===== src/rtl/calc_result_display_pkg.sv =====
// Shared types and constants for the calculator result display: FSM states,
// register widths, the seven-segment glyph table and the double-dabble step.
package calc_disp_pkg;

    typedef enum logic [0:0] {
        IDLE    = 1'b0,
        CONVERT = 1'b1
    } state_t;

    localparam int DIGITS = 3;
    localparam int BIN_W  = 8;
    localparam int BCD_W  = 4 * DIGITS;
    localparam int SR_W   = BCD_W + BIN_W;

    localparam logic [6:0] SEG_BLANK = 7'h00;

    // Segment patterns {g,f,e,d,c,b,a}, element 0 is the glyph for digit 0
    localparam logic [9:0][6:0] SEG_TABLE = {
        7'h6F, 7'h7F, 7'h07, 7'h7D, 7'h6D,
        7'h66, 7'h4F, 7'h5B, 7'h06, 7'h3F
    };

    function automatic logic [SR_W-1:0] dabble_step(input logic [SR_W-1:0] sr);
        logic [SR_W-1:0] adj;
        adj = sr;
        for (int d = 0; d < DIGITS; d++) begin
            if (adj[BIN_W + 4*d +: 4] >= 4'd5)
                adj[BIN_W + 4*d +: 4] = adj[BIN_W + 4*d +: 4] + 4'd3;
        end
        return {adj[SR_W-2:0], 1'b0};
    endfunction

endpackage


===== src/rtl/calc_result_display_if.sv =====
// Bundle of the result-capture handshake and the display pins between the
// calculator core side (master) and the display block (slave).
interface calc_result_display_if;
    import calc_disp_pkg::*;

    logic [BIN_W-1:0]  result_in;
    logic              load;
    logic              busy;
    logic [BCD_W-1:0]  bcd;
    logic              bcd_valid;
    logic [6:0]        seg;
    logic [DIGITS-1:0] dig_en;

    modport master (
        output result_in, load,
        input  busy, bcd, bcd_valid, seg, dig_en
    );

    modport slave (
        input  result_in, load,
        output busy, bcd, bcd_valid, seg, dig_en
    );

endinterface


===== src/rtl/calc_result_display_seg7_decode.sv =====
// Combinational BCD digit to seven-segment decoder; non-decimal codes show blank.
module seg7_decode
    import calc_disp_pkg::*;
(
    input  logic [3:0] digit,
    output logic [6:0] seg
);

    always_comb begin
        seg = SEG_BLANK;
        if (digit <= 4'd9)
            seg = SEG_TABLE[digit];
    end

endmodule


===== src/rtl/calc_result_display.sv =====
// Captures an 8-bit result, converts it to BCD one shift per clock and scans
// the three digits onto a multiplexed seven-segment display.
module calc_result_display
    import calc_disp_pkg::*;
#(
    parameter int REFRESH_DIV    = 1024,
    parameter int BLANK_LEADING  = 1,
    parameter int SEG_ACTIVE_LOW = 0
) (
    input  logic                  clk,
    input  logic                  rst,
    calc_result_display_if.slave  bus
);

    localparam int RW = (REFRESH_DIV > 1) ? $clog2(REFRESH_DIV) : 1;
    localparam logic [RW-1:0] R_LAST  = RW'(REFRESH_DIV - 1);
    localparam logic [6:0]    SEG_XOR = (SEG_ACTIVE_LOW != 0) ? 7'h7F : 7'h00;

    state_t            state;
    logic [2:0]        iter;
    logic [SR_W-1:0]   sr;
    logic [SR_W-1:0]   sr_next;
    logic [BCD_W-1:0]  bcd_r;
    logic              valid_r;

    logic [RW-1:0]     refresh_cnt;
    logic [1:0]        scan_idx;
    logic [3:0]        digit;
    logic              blank;
    logic [6:0]        dec_seg;
    logic [6:0]        seg_raw;
    logic [6:0]        seg_q;
    logic [DIGITS-1:0] dig_en_q;

    assign sr_next = dabble_step(sr);

    // bcd_r is only written on the final shift, so partial results never escape
    always_ff @(posedge clk) begin
        if (rst) begin
            state   <= IDLE;
            iter    <= 3'd0;
            sr      <= '0;
            bcd_r   <= '0;
            valid_r <= 1'b0;
        end else begin
            case (state)
                IDLE: begin
                    if (bus.load) begin
                        sr    <= {{BCD_W{1'b0}}, bus.result_in};
                        iter  <= 3'd0;
                        state <= CONVERT;
                    end
                end
                CONVERT: begin
                    sr   <= sr_next;
                    iter <= iter + 3'd1;
                    if (iter == 3'd7) begin
                        bcd_r   <= sr_next[SR_W-1:BIN_W];
                        valid_r <= 1'b1;
                        state   <= IDLE;
                    end
                end
                default: state <= IDLE;
            endcase
        end
    end

    always_ff @(posedge clk) begin
        if (rst) begin
            refresh_cnt <= '0;
            scan_idx    <= 2'd0;
        end else if (refresh_cnt == R_LAST) begin
            refresh_cnt <= '0;
            scan_idx    <= (scan_idx == 2'd2) ? 2'd0 : scan_idx + 2'd1;
        end else begin
            refresh_cnt <= refresh_cnt + 1'b1;
        end
    end

    always_comb begin
        digit = bcd_r[3:0];
        blank = !valid_r;
        case (scan_idx)
            2'd1: begin
                digit = bcd_r[7:4];
                if (BLANK_LEADING != 0 && bcd_r[11:4] == 8'h00)
                    blank = 1'b1;
            end
            2'd2: begin
                digit = bcd_r[11:8];
                if (BLANK_LEADING != 0 && bcd_r[11:8] == 4'h0)
                    blank = 1'b1;
            end
            default: ;
        endcase
    end

    seg7_decode u_decode (
        .digit (digit),
        .seg   (dec_seg)
    );

    assign seg_raw = blank ? SEG_BLANK : dec_seg;

    // Both display outputs come from the same scan index on the same edge
    always_ff @(posedge clk) begin
        if (rst) begin
            seg_q    <= SEG_BLANK ^ SEG_XOR;
            dig_en_q <= 3'b001;
        end else begin
            seg_q    <= seg_raw ^ SEG_XOR;
            dig_en_q <= 3'b001 << scan_idx;
        end
    end

    assign bus.busy      = (state == CONVERT);
    assign bus.bcd       = bcd_r;
    assign bus.bcd_valid = valid_r;
    assign bus.seg       = seg_q;
    assign bus.dig_en    = dig_en_q;

endmodule


===== src/flat_wrapper.sv =====
// flat-port wrapper written by rule: the top's interface ports become plain ports
module calc_result_display_flat import calc_disp_pkg::*;
#(
    parameter int REFRESH_DIV    = 1024,
    parameter int BLANK_LEADING  = 1,
    parameter int SEG_ACTIVE_LOW = 0
)
  (clk, rst, bus_result_in, bus_load, bus_busy, bus_bcd, bus_bcd_valid, bus_seg, bus_dig_en);
  calc_result_display_if bus_i ();
  input  logic clk;
  input  logic rst;
  input wire logic [$bits(bus_i.result_in)-1:0] bus_result_in;
  input wire logic [$bits(bus_i.load)-1:0] bus_load;
  output wire logic [$bits(bus_i.busy)-1:0] bus_busy;
  output wire logic [$bits(bus_i.bcd)-1:0] bus_bcd;
  output wire logic [$bits(bus_i.bcd_valid)-1:0] bus_bcd_valid;
  output wire logic [$bits(bus_i.seg)-1:0] bus_seg;
  output wire logic [$bits(bus_i.dig_en)-1:0] bus_dig_en;
  assign bus_i.result_in = bus_result_in;
  assign bus_i.load = bus_load;
  assign bus_busy = bus_i.busy;
  assign bus_bcd = bus_i.bcd;
  assign bus_bcd_valid = bus_i.bcd_valid;
  assign bus_seg = bus_i.seg;
  assign bus_dig_en = bus_i.dig_en;
  calc_result_display #(.REFRESH_DIV(REFRESH_DIV), .BLANK_LEADING(BLANK_LEADING), .SEG_ACTIVE_LOW(SEG_ACTIVE_LOW)) u_core (.clk(clk), .rst(rst), .bus(bus_i));
endmodule

===== config.mk =====
export PLATFORM = asap7
export DESIGN_NAME = calc_result_display_flat
export DESIGN_NICKNAME = d
export VERILOG_FILES = /design/src/rtl/calc_result_display_pkg.sv /design/src/rtl/calc_result_display_if.sv /design/src/rtl/calc_result_display_seg7_decode.sv /design/src/rtl/calc_result_display.sv /design/src/flat_wrapper.sv
export SDC_FILE = /design/constraint.sdc
export NUM_CORES = 1
export LEC_CHECK = 0
export ABC_AREA = 1
export CAP_MARGIN = 0
export CORE_ASPECT_RATIO = 2
export CORE_MARGIN = 2
export CORE_UTILIZATION = 59
export CORNER = WC
export DETAILED_ROUTE_END_ITERATION = 16
export DONT_BUFFER_PORTS = 1
export GPL_TIMING_DRIVEN = 0
export PLACE_DENSITY = 0.77
export SLEW_MARGIN = 10
export SYNTH_ARGS = -nofsm -noshare
export SYNTH_HDL_FRONTEND = slang
export SYNTH_SLANG_ARGS = --single-unit

===== constraint.sdc =====
# times in ps, capacitances in fF
create_clock -name clk -period 450 [get_ports clk]
set_input_delay 22.5 -clock clk [delete_from_list [all_inputs] [get_ports clk]]
set_output_delay 22.5 -clock clk [all_outputs]
set_load 0.5 [all_outputs]

===== asap7_excerpts/config.mk =====
# Some lines of asap7/config.mk
# A value set with ?= is a default, which the design's own settings replace.
export DONT_USE_CELLS          = *x1p*_ASAP7* *xp*_ASAP7*
export DONT_USE_CELLS          += SDF* ICG*
export MIN_ROUTING_LAYER       ?= M2
export MIN_CLK_ROUTING_LAYER   ?= M4
export MAX_ROUTING_LAYER       ?= M7

===== asap7_excerpts/tech.lef =====
# Some lines of asap7/lef/asap7_tech_1x_201209.lef
LAYER M2
  TYPE ROUTING ;
  DIRECTION HORIZONTAL ;
  WIDTH 0.018 ;
  PITCH 0.045 0.036 ;
END M2
LAYER M3
  TYPE ROUTING ;
  DIRECTION VERTICAL ;
  PITCH 0.036 ;
  WIDTH 0.018 ;
END M3
LAYER M4
  TYPE ROUTING ;
  DIRECTION HORIZONTAL ;
  PITCH 0.048 ;
  WIDTH 0.024 ;
END M4
LAYER M5
  TYPE ROUTING ;
  DIRECTION VERTICAL ;
  PITCH 0.048 ;
  WIDTH 0.024 ;
END M5
LAYER M6
  TYPE ROUTING ;
  DIRECTION HORIZONTAL ;
  PITCH 0.064 ;
  WIDTH 0.032 ;
END M6
LAYER M7
  TYPE ROUTING ;
  DIRECTION VERTICAL ;
  PITCH 0.064 ;
  WIDTH 0.032 ;
  TYPE ROUTING ;
  DIRECTION VERTICAL ;
END M7
# Some lines of asap7/lef/asap7sc7p5t_28_R_1x_220121a.lef
SITE asap7sc7p5t
  CLASS CORE ;
  SIZE 0.054 BY 0.270 ;
END asap7sc7p5t

===== asap7_excerpts/setRC.tcl =====
# Some lines of asap7/setRC.tcl
# Resistance in kohm and capacitance in fF, per um of wire. Final timing uses extracted values instead.
set_layer_rc -layer M2 -resistance 4.62311E-02 -capacitance 1.84542E-01
set_layer_rc -layer M3 -resistance 3.63251E-02 -capacitance 1.53955E-01
set_layer_rc -layer M4 -resistance 2.03083E-02 -capacitance 1.89434E-01
set_layer_rc -layer M5 -resistance 1.93005E-02 -capacitance 1.71593E-01
set_layer_rc -layer M6 -resistance 1.18619E-02 -capacitance 1.76146E-01
set_layer_rc -layer M7 -resistance 1.25311E-02 -capacitance 1.47030E-01
set_wire_rc -signal -resistance 3.23151E-02 -capacitance 1.73323E-01
set_wire_rc -clock -resistance 5.13971E-02 -capacitance 1.44549E-01

===== asap7_excerpts/cells.lib =====
/* Excerpt of the cell library that the flow read, with its values unchanged. Cells: for some kinds
   of gate, the type with the most total area after synthesis (run 1). It also covers part of the
   worst setup path after layout (run 1). Some of that path's arcs have their delay table, with only
   the index points near the path's slews and loads. Where several tables fit an arc's edges, the
   slowest sets its delay; tables that set no delay on this path are left out. Further tables are
   examples, with their first few index points only. All files have the units and conditions of the
   first. Other cells, attributes and tables are omitted. */
/* asap7/lib/NLDM/asap7sc7p5t_AO_RVT_SS_nldm_211120.lib.gz */
library (asap7sc7p5t_AO_RVT_SS_nldm_211120) {
  delay_model : table_lookup;
  capacitive_load_unit (1,ff);
  leakage_power_unit : "1pW";
  time_unit : "1ps";
  voltage_unit : "1V";
  input_threshold_pct_fall : 50;
  input_threshold_pct_rise : 50;
  nom_temperature : 100;
  nom_voltage : 0.63;
  output_threshold_pct_fall : 50;
  output_threshold_pct_rise : 50;
  slew_lower_threshold_pct_fall : 10;
  slew_lower_threshold_pct_rise : 10;
  slew_upper_threshold_pct_fall : 90;
  slew_upper_threshold_pct_rise : 90;
  operating_conditions (PVT_0P63V_100C) {
    process : 1;
    temperature : 100;
    voltage : 0.63;
  }
  lu_table_template (delay_template_7x7_x1) {
    variable_1 : input_net_transition;
    variable_2 : total_output_net_capacitance;
  }
  cell (AO22x1_ASAP7_75t_R) {
    area : 0.13122;
    leakage_power () {
      value : 1510.12;
    }
    pin (Y) {
      direction : output;
      function : "(A1 * A2) + (B1 * B2)";
    }
    pin (A1) {
      direction : input;
      capacitance : 0.347415;
    }
    pin (A2) {
      direction : input;
      capacitance : 0.380679;
    }
    pin (B1) {
      direction : input;
      capacitance : 0.36981;
    }
    pin (B2) {
      direction : input;
      capacitance : 0.395381;
    }
  }
  cell (AOI21x1_ASAP7_75t_R) {
    area : 0.11664;
    pin (Y) {
      direction : output;
      function : "(!A1 * !B) + (!A2 * !B)";
      timing () {
        related_pin : "B";
        timing_sense : negative_unate;
        timing_type : combinational;
        when : "(A1 * !A2)";
        cell_rise (delay_template_7x7_x1) {
          index_1 ("80, 160, 320");
          index_2 ("0.36, 0.72, 1.44");
          values ( \
            "26.7855, 31.1011, 38.696", \
            "33.5176, 39.1619, 48.9716", \
            "41.4762, 48.7961, 61.6573" \
          );
        }
      }
    }
    pin (A1) {
      direction : input;
      capacitance : 1.02945;
    }
    pin (A2) {
      direction : input;
      capacitance : 0.885352;
    }
    pin (B) {
      direction : input;
      capacitance : 1.06635;
    }
  }
}
/* asap7/lib/NLDM/asap7sc7p5t_INVBUF_RVT_SS_nldm_220122.lib.gz */
library (asap7sc7p5t_INVBUF_RVT_SS_nldm_211120) {
  lu_table_template (delay_template_7x7_x1) {
    variable_1 : input_net_transition;
    variable_2 : total_output_net_capacitance;
  }
  power_lut_template (power_template_7x7_x1) {
    variable_1 : input_transition_time;
    variable_2 : total_output_net_capacitance;
  }
  cell (BUFx3_ASAP7_75t_R) {
    area : 0.08748;
    pin (Y) {
      direction : output;
      function : "A";
      timing () {
        related_pin : "A";
        timing_sense : positive_unate;
        timing_type : combinational;
        cell_rise (delay_template_7x7_x1) {
          index_1 ("5, 10, 20");
          index_2 ("5.76, 11.52, 23.04");
          values ( \
            "32.0785, 44.7256, 69.5331", \
            "33.8478, 46.5008, 71.3093", \
            "37.5719, 50.2205, 75.0318" \
          );
        }
      }
    }
    pin (A) {
      direction : input;
      capacitance : 0.587707;
    }
  }
  cell (INVx1_ASAP7_75t_R) {
    area : 0.04374;
    leakage_power () {
      value : 707.158;
    }
    pin (Y) {
      direction : output;
      function : "!A";
      internal_power () {
        related_pin : "A";
        rise_power (power_template_7x7_x1) {
          index_1 ("5, 10");
          index_2 ("0.72, 1.44, 2.88");
          values ( \
            "0.0958784, 0.0973585, 0.0984107", \
            "0.0931376, 0.0952473, 0.0964876" \
          );
        }
      }
    }
    pin (A) {
      direction : input;
      capacitance : 0.578766;
    }
  }
  cell (INVx3_ASAP7_75t_R) {
    area : 0.0729;
    pin (Y) {
      direction : output;
      function : "!A";
      timing () {
        related_pin : "A";
        timing_sense : negative_unate;
        timing_type : combinational;
        cell_fall (delay_template_7x7_x1) {
          index_1 ("20, 40");
          index_2 ("2.88, 5.76, 11.52");
          values ( \
            "14.3869, 19.3142, 28.6378", \
            "19.5175, 26.2252, 36.3408" \
          );
        }
      }
    }
    pin (A) {
      direction : input;
      capacitance : 1.64217;
    }
  }
}
/* asap7/lib/NLDM/asap7sc7p5t_OA_RVT_SS_nldm_211120.lib.gz */
library (asap7sc7p5t_OA_RVT_SS_nldm_211120) {
  lu_table_template (delay_template_7x7_x1) {
    variable_1 : input_net_transition;
    variable_2 : total_output_net_capacitance;
  }
  cell (OAI21x1_ASAP7_75t_R) {
    area : 0.11664;
    pin (Y) {
      direction : output;
      function : "(!A1 * !A2) + (!B)";
      timing () {
        related_pin : "A1";
        timing_sense : negative_unate;
        timing_type : combinational;
        cell_fall (delay_template_7x7_x1) {
          index_1 ("20, 40, 80");
          index_2 ("5.76, 11.52");
          values ( \
            "37.0268, 62.2047", \
            "42.3568, 67.5714", \
            "52.2025, 78.2571" \
          );
        }
      }
    }
    pin (A1) {
      direction : input;
      capacitance : 1.02824;
    }
    pin (A2) {
      direction : input;
      capacitance : 0.874367;
    }
    pin (B) {
      direction : input;
      capacitance : 1.16756;
    }
  }
}
/* asap7/lib/NLDM/asap7sc7p5t_SEQ_RVT_SS_nldm_220123.lib */
library (asap7sc7p5t_SEQ_RVT_SS_nldm_220123) {
  lu_table_template (delay_template_7x7) {
    variable_1 : input_net_transition;
    variable_2 : total_output_net_capacitance;
  }
  power_lut_template (passive_power_template_7x1) {
    variable_1 : input_transition_time;
  }
  cell (DFFHQNx1_ASAP7_75t_R) {
    area : 0.2916;
    leakage_power () {
      value : 3148.24;
    }
    pin (QN) {
      direction : output;
      function : "IQN";
      timing () {
        related_pin : "CLK";
        timing_sense : non_unate;
        timing_type : rising_edge;
        cell_rise (delay_template_7x7) {
          index_1 ("10, 20, 40");
          index_2 ("0.72, 1.44, 2.88");
          values ( \
            "70.7005, 78.3365, 90.8545", \
            "74.3807, 82.0118, 94.5251", \
            "81.1795, 88.81, 101.323" \
          );
        }
      }
    }
    pin (CLK) {
      direction : input;
      capacitance : 0.446638;
      internal_power () {
        when : "(!D * !QN)";
        fall_power (passive_power_template_7x1) {
          index_1 ("5, 10, 20");
          values ( \
            "0.451302, 0.449199, 0.445102" \
          );
        }
      }
    }
    pin (D) {
      direction : input;
      capacitance : 0.524726;
    }
    ff (IQN,IQNN) {
      clocked_on : "CLK";
      next_state : "!D";
    }
  }
}
/* asap7/lib/NLDM/asap7sc7p5t_SIMPLE_RVT_SS_nldm_211120.lib.gz */
library (asap7sc7p5t_SIMPLE_RVT_SS_nldm_211120) {
  lu_table_template (delay_template_7x7_x1) {
    variable_1 : input_net_transition;
    variable_2 : total_output_net_capacitance;
  }
  cell (NAND2x1_ASAP7_75t_R) {
    area : 0.08748;
    leakage_power () {
      value : 1019.9;
    }
    pin (Y) {
      direction : output;
      function : "(!A) + (!B)";
      timing () {
        related_pin : "B";
        timing_sense : negative_unate;
        timing_type : combinational;
        cell_rise (delay_template_7x7_x1) {
          index_1 ("5, 10, 20, 40");
          index_2 ("0.72, 1.44, 2.88, 5.76, 11.52");
          values ( \
            "12.3744, 17.2705, 26.6898, 45.2205, 82.0822", \
            "13.9611, 18.9133, 28.3629, 46.9443, 83.8282", \
            "17.548, 22.3197, 31.8669, 50.5575, 87.4359", \
            "23.1055, 29.3877, 39.2225, 57.8283, 94.6082" \
          );
        }
      }
    }
    pin (A) {
      direction : input;
      capacitance : 0.924899;
    }
    pin (B) {
      direction : input;
      capacitance : 0.924444;
    }
  }
}

Use of the excerpt's cells after synthesis (run 1):

Instances and area
* DFFHQNx1: number 59, area 17.204 sq um
* INVx1: number 67, area 2.931 sq um
* AO22x1: number 20, area 2.624 sq um
* NAND2x1: number 30, area 2.624 sq um
* AOI21x1: number 14, area 1.633 sq um
* OAI21x1: number 6, area 0.700 sq um
* INVx3: number 2, area 0.146 sq um
* BUFx3: number 1, area 0.087 sq um
* types not in the excerpt (20): number 143, area 14.390 sq um
* all cells: number 342, area 42.340 sq um

Slew, load and delay along the final worst setup path (run 1):

Extracted parasitics: loads include the wires, and delays are computed at the effective capacitance, not at the whole load.

* path kind: reg2reg
* clock arrival at the launching flip-flop: 88.8 ps

Arcs
* DFFHQNx1: timing arc CLK to QN, edges rise to rise, wire delay to the input 0.0 ps, slew at the input 30.0 ps, load 1.25 fF, cell delay 83.3 ps, arrival at the output 172.2 ps
* BUFx6f: timing arc A to Y, edges rise to rise, wire delay to the input 0.1 ps, slew at the input 35.7 ps, load 8.08 fF, cell delay 37.2 ps, arrival at the output 209.5 ps
* INVx3: timing arc A to Y, edges rise to fall, wire delay to the input 1.3 ps, slew at the input 26.9 ps, load 3.62 fF, cell delay 17.5 ps, arrival at the output 228.3 ps
* NAND2x1: timing arc B to Y, edges fall to rise, wire delay to the input 0.3 ps, slew at the input 18.9 ps, load 3.88 fF, cell delay 37.9 ps, arrival at the output 266.4 ps
* INVx1: timing arc A to Y, edges rise to fall, wire delay to the input 0.2 ps, slew at the input 67.1 ps, load 1.73 fF, cell delay 31.5 ps, arrival at the output 298.1 ps
* NAND2x1: timing arc B to Y, edges fall to rise, wire delay to the input 0.1 ps, slew at the input 34.1 ps, load 0.95 fF, cell delay 23.3 ps, arrival at the output 321.5 ps
* AND3x1: timing arc B to Y, edges rise to rise, wire delay to the input 0.1 ps, slew at the input 28.7 ps, load 0.62 fF, cell delay 38.6 ps, arrival at the output 360.2 ps
* BUFx3: timing arc A to Y, edges rise to rise, wire delay to the input 0.0 ps, slew at the input 18.5 ps, load 6.08 fF, cell delay 37.6 ps, arrival at the output 397.8 ps
* OAI21x1: timing arc A1 to Y, edges rise to fall, wire delay to the input 0.2 ps, slew at the input 35.7 ps, load 7.92 fF, cell delay 50.1 ps, arrival at the output 448.2 ps
* AOI21x1: timing arc B to Y, edges fall to rise, wire delay to the input 0.5 ps, slew at the input 85.5 ps, load 0.66 fF, cell delay 30.9 ps, arrival at the output 479.6 ps

* data arrival time: 479.6 ps
* required time: 512.9 ps
* path slack: 33.3 ps

==> metrics.yaml, run 1 <==
status:
  outcome: "completed"
layout:
  drive_gt1_frac: 0.276
  multi_input_area_um2: 20.5
  antenna_cells: 0
  nets: 383
  final-seq-area_um2: 17.2
  final_common_cell: "INVx1"
  mostFrequentLayoutCells: "INVx1, DFFHQNx1, BUFx2"
  fill_cells: 379
  instances_no_fill: 463
  syn_to_final_growth_pct: 13.4
power_and_ir_drop:
  p_leak_nw: 608
  ir_worst_vdd_v: 0.00520
  total_power_mw: 0.237
  seqPwrFrac: 0.528
  power.density_mw_per_mm2: 4940
  p_int_mw: 0.185
  p_comb_frac: 0.065
  power_switching_mw: 0.0518
  pwr-share-clk: 0.407
  swShare: 0.218
synthesis:
  synth_area_leaders: "DFFHQNx1, INVx1, AO22x1"
  synth_compound_area_frac: 0.205
  synth_nets: 353
  synthAdderAreaFrac: 0
  synth_comb_area_leader: "simple AND/OR/NAND/NOR gates"
  ys_ff_latch: 59
  seq_area_frac_synth: 0.406
  synth_largest_area_cell: "DFFHQNx1"
  syn-instance-count: 342
  yosysWarnings: 1
  synth.distinct_cells: 28
  yosysTopAreaCellShare: 0.406
  synth-xor-area-share: 0.0420
  synth-simple-area-share: 0.236
  postSynthAreaPerCell_um2: 0.124
  syn_area_um2: 42.3
die:
  coreArea_um2: 68.3
  dieArea_um2: 160
  rows: 43
  start_util: 0.620
  die_w_um: 9.99
  die_y_um: 16.0
  num_io_pins: 35
setup_path:
  reg2reg_from: "u_core.scan_idx[1]"
  cp.arrival_ps: 480
  critPathMaxFanout: 7
  worstPathRequired_ps: 513
  end_kind: "flip-flop"
  r2r_cells: 9
  startpoint_type: "flip-flop"
  r2r-end: "u_core.bus.seg[3]"
  path_class: "reg2reg"
  r2r_slack_ps: 33
timing:
  clock_skew_ps: 7.04
  min_period_ps: 417
  rsz0062_at_grt: "false"
  fmax_ghz: 2.40
  tightest_slew_ps: 126
  fin_crit_sh: 0.926
  setup_tns_ps: 0
  drv_slew: 0
  maxSlewHeadroom: 0.606
  hold_viol: 0
  setup_viol: 0
global_routing:
  grt_pass1_vias: 2713
  grt-ovfl-total: 0
  grt_usage: 0.0600
  grt_first_pass_wirelength_mm: 1.22
  grt_max_degree: 11
route:
  drtPass1Iterations: 4
  totalWireLength_um: 754
  via_per_inst: 5.84
  drt_iter0_drc: 23
  antenna_left: 0
  drc: 0
  via_count: 2703
  wl_per_cell_um: 1.63
clock_network:
  cts_tree: "built"
  cts_sinks: 59
  cts_buffers: 9
  cts_buffer_depth: 2
  cts.htree.levels: 3
  clkSlewWorstSetupHoldPaths_ps: 30
  clk_latency_ps: 90
  clock-root-buffer: "BUFx4"
job:
  maxCapViolCount: 0
worst_hold_path:
  whs_path_depth: 3
  worstHoldStart: "bus_load"
  min_delay_worst_endpoint: "u_core.iter[2]"
  min_path_type: "in2reg"
place:
  gp_congestion: 0.552
  port_buffers: 0
  place_inst: 428
  hpwl_um: 604
area by class of cell:
cell class                      instances  share of cell area
Sequential cell                        59               0.358
Inverter                               70              0.0653
Tap cell                               86              0.0522
Multi-Input combinational cell        194               0.426
Buffer                                 19              0.0322
Clock buffer                           16              0.0370
Timing Repair Buffer                   19              0.0288
stage by stage:
stage | hold slack, ps | instance area, um^2 | util | setup WS, ps
floorplan | 39.8 | 42.3 | - | 69.1
global placement | 40.4 | 44.8 | 0.656 | 48.0
detailed placement | 40.6 | 44.8 | 0.656 | 41.5
CTS | 3.32 | 48.0 | 0.703 | 33.1
global route | 3.93 | 48.0 | 0.703 | 14.9
finish | 7.50 | 48.0 | 0.703 | 33.3
critical path, cell delays in order, from the launching register on:
cell and delay (ps):
DFFHQNx1 83, BUFx6f 37, INVx3 17, NAND2x1 38, INVx1 32, NAND2x1 23
AND3x1 39, BUFx3 38, OAI21x1 50, AOI21x1 31
synthesized netlist by cell type:
cell and count:
OA211x2 3, XNOR2x2 1, BUFx3 1, OAI21x1 6
INVx2 1, OA21x2 7, XNOR2x1 1, AO21x1 19
OAI22x1 2, AND2x2 25, NOR2x1 22, OR3x1 3
NOR2x2 1, NOR3x1 7, NAND3x1 2, AOI21x1 14
AND3x1 14, NAND2x1 30, INVx3 2, BUFx2 16
INVx1 67, AO32x1 6, AO22x1 20, BUFx6f 2
DFFHQNx1 59, XOR2x2 9, OR2x2 1, OR4x1 1
worst max path at each step:
stage / from / end / slack [ps] / depth (start not counted)
3_3_place_gp: u_core.scan_idx[1] / u_core.bus.seg[6] / 48 / 9
2_1_floorplan: u_core.scan_idx[1] / u_core.bus.seg[0] / 69 / 9
5_1_grt: u_core.scan_idx[1] / u_core.bus.seg[3] / 15 / 9
3_5_place_dp: u_core.scan_idx[1] / u_core.bus.seg[6] / 41 / 9
4_1_cts: u_core.scan_idx[1] / u_core.bus.seg[3] / 33 / 9
6_report: u_core.scan_idx[1] / u_core.bus.seg[3] / 33 / 9
power by group through the flow:
stage               sequential (mW)  clock [mW]  combinational, mW
floorplan                     0.130           0             0.0111
global placement              0.130           0             0.0128
detailed placement            0.130           0             0.0129
CTS                           0.125      0.0968             0.0154
global route                  0.125       0.102             0.0162
finish                        0.125      0.0966             0.0154
logic make-up (layout without fill, tap and decap cells):
logic type | Yosys count | in the layout
buffers and inverters | 89 | 124
xor gates and xnor gates | 11 | 11
and+or+nand+nor | 106 | 106
DFF | 59 | 59
AOI/OAI and AO/OA | 77 | 77
repair_timing:
action / 4_1_cts / 5_1_grt
endpoints found under the hold margin: 18 / 0
gates resized for setup: 0 / 0
setup buffers: 0 / 0
hold buffers: 19 / 0
state kept, by name, indices dropped and copies added (netlist names):
name and count:
u_core.sr 20, u_core.bus.bcd 12, u_core.refresh_cnt 10, u_core.bus.seg 7, u_core.bus.dig_en 3, u_core.iter 3, u_core.scan_idx 2, u_core.bus.bcd_valid 1
u_core.bus.busy 1
per-layer routing:
metal | GRT usage | wire [um] | up-vias | part of all wire
M7 | 0 | 0 | - | 0
M6 | 0 | 0 | 0 | 0
M5 | 0.0264 | 27 | 0 | 0.036
M4 | 0.0254 | 54 | 32 | 0.072
M3 | 0.144 | 440 | 106 | 0.58
M2 | 0.0901 | 232 | 1424 | 0.31
M1 | - | - | 1141 | -
(Power assumes the default switching activity.)
==> run 2, diff against run 1 <==
--- a/config.mk
+++ b/config.mk
@@ -8,7 +8,6 @@
 export ABC_AREA = 1
 export CAP_MARGIN = 0
 export CORE_ASPECT_RATIO = 2
-export CORE_MARGIN = 2
 export CORE_UTILIZATION = 59
 export CORNER = WC
 export DETAILED_ROUTE_END_ITERATION = 16
==> run 2 against run 1 <==
Worst hold slack lost 1.3 ps. Wire length shrank 7.8%. Largest cell class unchanged. Combinational power about the same. Cell area decreased by 0.33%. Fmax increased by 1.5%. Sequential power about the same. Register-to-register slack gained 6 ps. Utilization shrank 2.4 points. Global-route usage up 2.3 points. Largest power group unchanged. Critical endpoint unchanged. Sequential share of layout area increased by 0.12 points.
==> metrics.yaml, run 2 (synthesized netlist as in run 1, its figures left out) <==
timing:
  hold_viol: 0
  drv_slew: 0
  setup_viol: 0
  tightest_slew_ps: 124
  fin_crit_sh: 0.912
  clock_skew_ps: 5.84
  setup_tns_ps: 0
  rsz0062_at_grt: "false"
  maxSlewHeadroom: 0.611
  min_period_ps: 411
  fmax_ghz: 2.44
clock_network:
  cts.htree.levels: 3
  cts_buffers: 9
  cts_buffer_depth: 2
  clock-root-buffer: "BUFx4"
  cts_tree: "built"
  cts_sinks: 59
  clk_latency_ps: 89
  clkSlewWorstSetupHoldPaths_ps: 30
setup_path:
  r2r_cells: 9
  r2r-end: "u_core.bus.seg[3]"
  worstPathRequired_ps: 514
  startpoint_type: "flip-flop"
  end_kind: "flip-flop"
  slowest_stage: "DFFHQNx1"
  critPathMaxFanout: 7
  max_stage_delay_ps: 82
  r2r_slack_ps: 39
  cp_cell_sequence: "BUFx6f, INVx3, NAND2x1, INVx1, NAND2x1, AND3x1, BUFx3, OAI21x1, AOI21x1"
  cp_common_cell: "NAND2x1"
  cp.arrival_ps: 474
  path_class: "reg2reg"
  reg2reg_from: "u_core.scan_idx[1]"
place:
  hpwl_um: 514
  port_buffers: 0
  gp_congestion: 0.521
  place_area_um2: 44.9
route:
  totalWireLength_um: 695
  drc: 0
  drtPass1Iterations: 2
  highest_layer: "M5"
  wl_per_cell_um: 1.49
  via_per_inst: 5.92
  antenna_left: 0
  m4_length_um: 62
  wl_m2_um: 246
  via_count: 2751
  drt_iter0_drc: 30
  wl_m3_um: 356
layout:
  largest_register_ff_count: 20
  fill_cells: 379
  mostFrequentLayoutCells: "INVx1, DFFHQNx1, BUFx2"
  nets: 383
  drive_gt1_frac: 0.276
  top_register: "u_core.sr"
  design_area_um2: 47.9
  utilization: 0.678
  final_common_cell: "INVx1"
  syn_to_final_growth_pct: 13.0
  antenna_cells: 0
global_routing:
  grt_max_degree: 11
  grt_first_pass_wirelength_mm: 1.17
  grt_usage: 0.0831
  grt-ovfl-total: 0
  grt_pass1_vias: 2711
status:
  outcome: "completed"
die:
  dieArea_um2: 112
  die_y_um: 14.0
  die_w_um: 7.99
  rows: 44
  coreArea_um2: 70.6
  start_util: 0.600
  num_io_pins: 35
worst_hold_path:
  min_delay_worst_endpoint: "u_core.iter[2]"
  worstHoldStart: "bus_load"
  whs_path_depth: 3
  min_path_type: "in2reg"
power_and_ir_drop:
  power.density_mw_per_mm2: 4720
  p_leak_nw: 602
  ir_worst_vdd_v: 0.00106
job:
  maxCapViolCount: 0
run 2: cell count changes in the layout (fill, tap and decap cells not counted):
cell / before / now
BUFx10: 2 / 0
BUFx4f: 2 / 3
INVx3: 2 / 3
run 2: area by class of cell:
class                   count  area [um^2]  area share
well taps                  88         2.57      0.0536
multi-input cells         194         20.5       0.427
repair buffers             19         1.39      0.0289
flip-flops and latches     59         17.2       0.360
plain buffers              19         1.55      0.0323
inverters                  70         3.13      0.0655
clock inverters             1       0.0729     0.00152
clock buffers              15         1.49      0.0311
run 2: where the power goes:
group          internal (mW)  switching [mW]
registers              0.124        0.000991
logic                0.00693         0.00803
clock network         0.0432          0.0418
total                  0.174          0.0508
run 2: critical path: cells and delay by family, from the launching register on:
kind	cells	cell delay (ps)
compound gates	2	80
buf+inv	4	123
flops	1	82
simple gates	3	98
run 2: per-stage QoR:
step	power (mW)	worst slack, ps	instances	hold slack [ps]
2_1_floorplan	0.141	69.1	342	39.8
3_3_place_gp	0.142	47.9	430	40.2
3_5_place_dp	0.143	44.7	430	40.4
4_1_cts	0.226	35.5	465	2.73
5_1_grt	0.231	19.5	465	1.93
6_report	0.226	39.4	465	6.20
run 2: routing by layer:
layer / GRT usage / up-vias
M1: - / 1141
M2: 0.156 / 1443
M3: 0.174 / 140
M4: 0.0349 / 27
M5: 0.0395 / 0
M6: 0 / 0
M7: 0 / -
run 2: what timing repair did:
action                                 4_1_cts  5_1_grt
endpoints found under the hold margin       19        0
resized for setup                            0        0
hold buffers                                19        0
setup buffers                                0        0
run 2: worst max-delay path by stage:
stage | start | to | slack [ps] | cells after the start
after floorplan | u_core.scan_idx[1] | u_core.bus.seg[0] | 69 | 9
after global placement | u_core.scan_idx[1] | u_core.bus.seg[6] | 48 | 9
after detailed placement | u_core.scan_idx[1] | u_core.bus.seg[6] | 45 | 9
after CTS | u_core.scan_idx[1] | u_core.bus.seg[0] | 35 | 9
after global routing | u_core.scan_idx[1] | u_core.bus.seg[0] | 19 | 9
final | u_core.scan_idx[1] | u_core.bus.seg[3] | 39 | 9
==> run 3, diff against run 2 <==
--- a/config.mk
+++ b/config.mk
@@ -12,9 +12,10 @@
 export CORNER = WC
 export DETAILED_ROUTE_END_ITERATION = 16
 export DONT_BUFFER_PORTS = 1
-export GPL_TIMING_DRIVEN = 0
+export GPL_TIMING_DRIVEN = 1
 export PLACE_DENSITY = 0.77
 export SLEW_MARGIN = 10
 export SYNTH_ARGS = -nofsm -noshare
 export SYNTH_HDL_FRONTEND = slang
 export SYNTH_SLANG_ARGS = --single-unit
+export TNS_END_PERCENT = 5
==> run 3 against run 2 <==
Non-clock buffer count down 9. Critical path depth is 2 lower. Sequential share of layout area is 0.42 points higher. Cell count is 1.9% lower. Worst hold slack worse by 2.2 ps. Clock power rose by 12%. Power rose by 4.1%. Utilization is 0.72 points lower. Critical path type unchanged.
==> metrics.yaml, run 3 (synthesized netlist as in run 1, its figures left out) <==
clock_network:
  cts_buffers: 9
  clock-root-buffer: "BUFx4"
  clk_latency_ps: 90
  cts.htree.levels: 3
  cts_sinks: 59
  cts_buffer_depth: 2
  cts_setup_buffers: 0
  clkSlewWorstSetupHoldPaths_ps: 30
  cts_tree: "built"
layout:
  final_common_cell: "INVx1"
  top_register: "u_core.sr"
  mostFrequentLayoutCells: "INVx1, DFFHQNx1, BUFx2"
  fill_cells: 371
  syn_to_final_growth_pct: 11.8
  nets: 374
  drive_gt1_frac: 0.261
  design_area_um2: 47.3
  antenna_cells: 0
  largest_register_ff_count: 20
timing:
  fin_crit_sh: 0.944
  maxSlewHeadroom: 0.505
  rsz0062_at_grt: "false"
  clock_skew_ps: 6.61
  fmax_ghz: 2.35
  tightest_slew_ps: 158
  setup_viol: 0
  hold_viol: 0
  setup_tns_ps: 0
  drv_slew: 0
  min_period_ps: 425
global_routing:
  grt_pass1_vias: 2610
  grt_max_degree: 21
  grt-ovfl-total: 0
  grt_first_pass_wirelength_mm: 1.14
  grt_usage: 0.0813
die:
  rows: 44
  num_io_pins: 35
  start_util: 0.600
  coreArea_um2: 70.6
  die_y_um: 14.0
  dieArea_um2: 112
  die_w_um: 7.99
place:
  place_area_um2: 43.9
  gp_congestion: 0.526
  port_buffers: 0
  hpwl_um: 501
setup_path:
  end_kind: "flip-flop"
  max_stage_delay_ps: 121
  worstPathRequired_ps: 529
  critPathMaxFanout: 7
  crit_buf_inv: 1
  startpoint_type: "flip-flop"
  path_class: "reg2reg"
  cp.arrival_ps: 504
  cp_cell_sequence: "XNOR2x1, NAND2x1, INVx2, NOR2x1, AND2x2, OAI21x1, NOR2x1"
  slowest_stage: "DFFHQNx1"
  cp_common_cell: "NOR2x1"
  crit_family: "simple AND/OR/NAND/NOR gates"
  r2r_slack_ps: 25
power_and_ir_drop:
  p_leak_nw: 588
  ir_worst_vdd_v: 0.00100
  power.density_mw_per_mm2: 4960
route:
  totalWireLength_um: 681
  via_per_inst: 5.92
  via_count: 2698
  wl_per_cell_um: 1.49
  antenna_left: 0
  drc: 0
  drt_iter0_drc: 19
  drtPass1Iterations: 4
worst_hold_path:
  min_path_type: "in2reg"
job:
  maxCapViolCount: 0
status:
  outcome: "completed"
## run 3: worst register-to-register path, stage by stage (launching register included)
cell and delay, ps:
DFFHQNx1 121, XNOR2x1 66, NAND2x1 37, INVx2 18
NOR2x1 28, AND2x2 41, OAI21x1 63, NOR2x1 41
## run 3: stage by stage
stage / cells / hold WS [ps] / total power [mW] / worst slack, ps / utilization
after floorplan: 342 / 39.8 / 0.141 / 69.1 / -
after global placement: 418 / 14.9 / 0.141 / 38.4 / 0.623
after CTS: 455 / 1.09 / 0.236 / 16.6 / 0.670
after global routing: 456 / 5.34 / 0.242 / 9.46 / 0.671
final: 456 / 4.01 / 0.235 / 25.1 / 0.671
after detailed placement: 418 / 15.0 / 0.141 / 26.2 / 0.623
## run 3: power breakdown
group	total (mW)	switching, mW	internal [mW]
sequential	0.126	0.00123	0.124
combinational	0.0141	0.00729	0.00642
clock	0.0951	0.0413	0.0538
total	0.235	0.0499	0.184
## run 3: timing repair
action / 4_1_cts / 5_1_grt
hold buffers: 21 / 1
gates resized for setup: 0 / 1
hold endpoints to repair: 31 / 1
setup endpoints to repair: 0 / 6
## run 3: path summary, 6_finish.rpt
check | startpoint | to | depth (start not counted)
worst max-delay path | u_core.scan_idx[0] | u_core.bus.seg[4] | 7
worst min-delay path | bus_load | u_core.sr[14] | 3
worst max register to register | u_core.scan_idx[0] | u_core.bus.seg[4] | 7
worst min register to register | u_core.refresh_cnt[9] | u_core.refresh_cnt[9] | 1
## run 3: final cells by class
cell class	count	area, um^2	area share
Sequential cell	59	17.2	0.364
Timing Repair Buffer	29	2.19	0.0462
Multi-Input combinational cell	194	20.5	0.432
Inverter	70	3.13	0.0662
Tap cell	88	2.57	0.0542
Clock buffer	16	1.78	0.0376
## run 3: metal layers
metal	vias to the layer above	global-route usage	wire (um)
M6	0	0	0
M1	1122	-	-
M7	-	0	0
M3	113	0.161	342
M4	26	0.0411	61
M5	0	0.0398	25
M2	1437	0.157	251
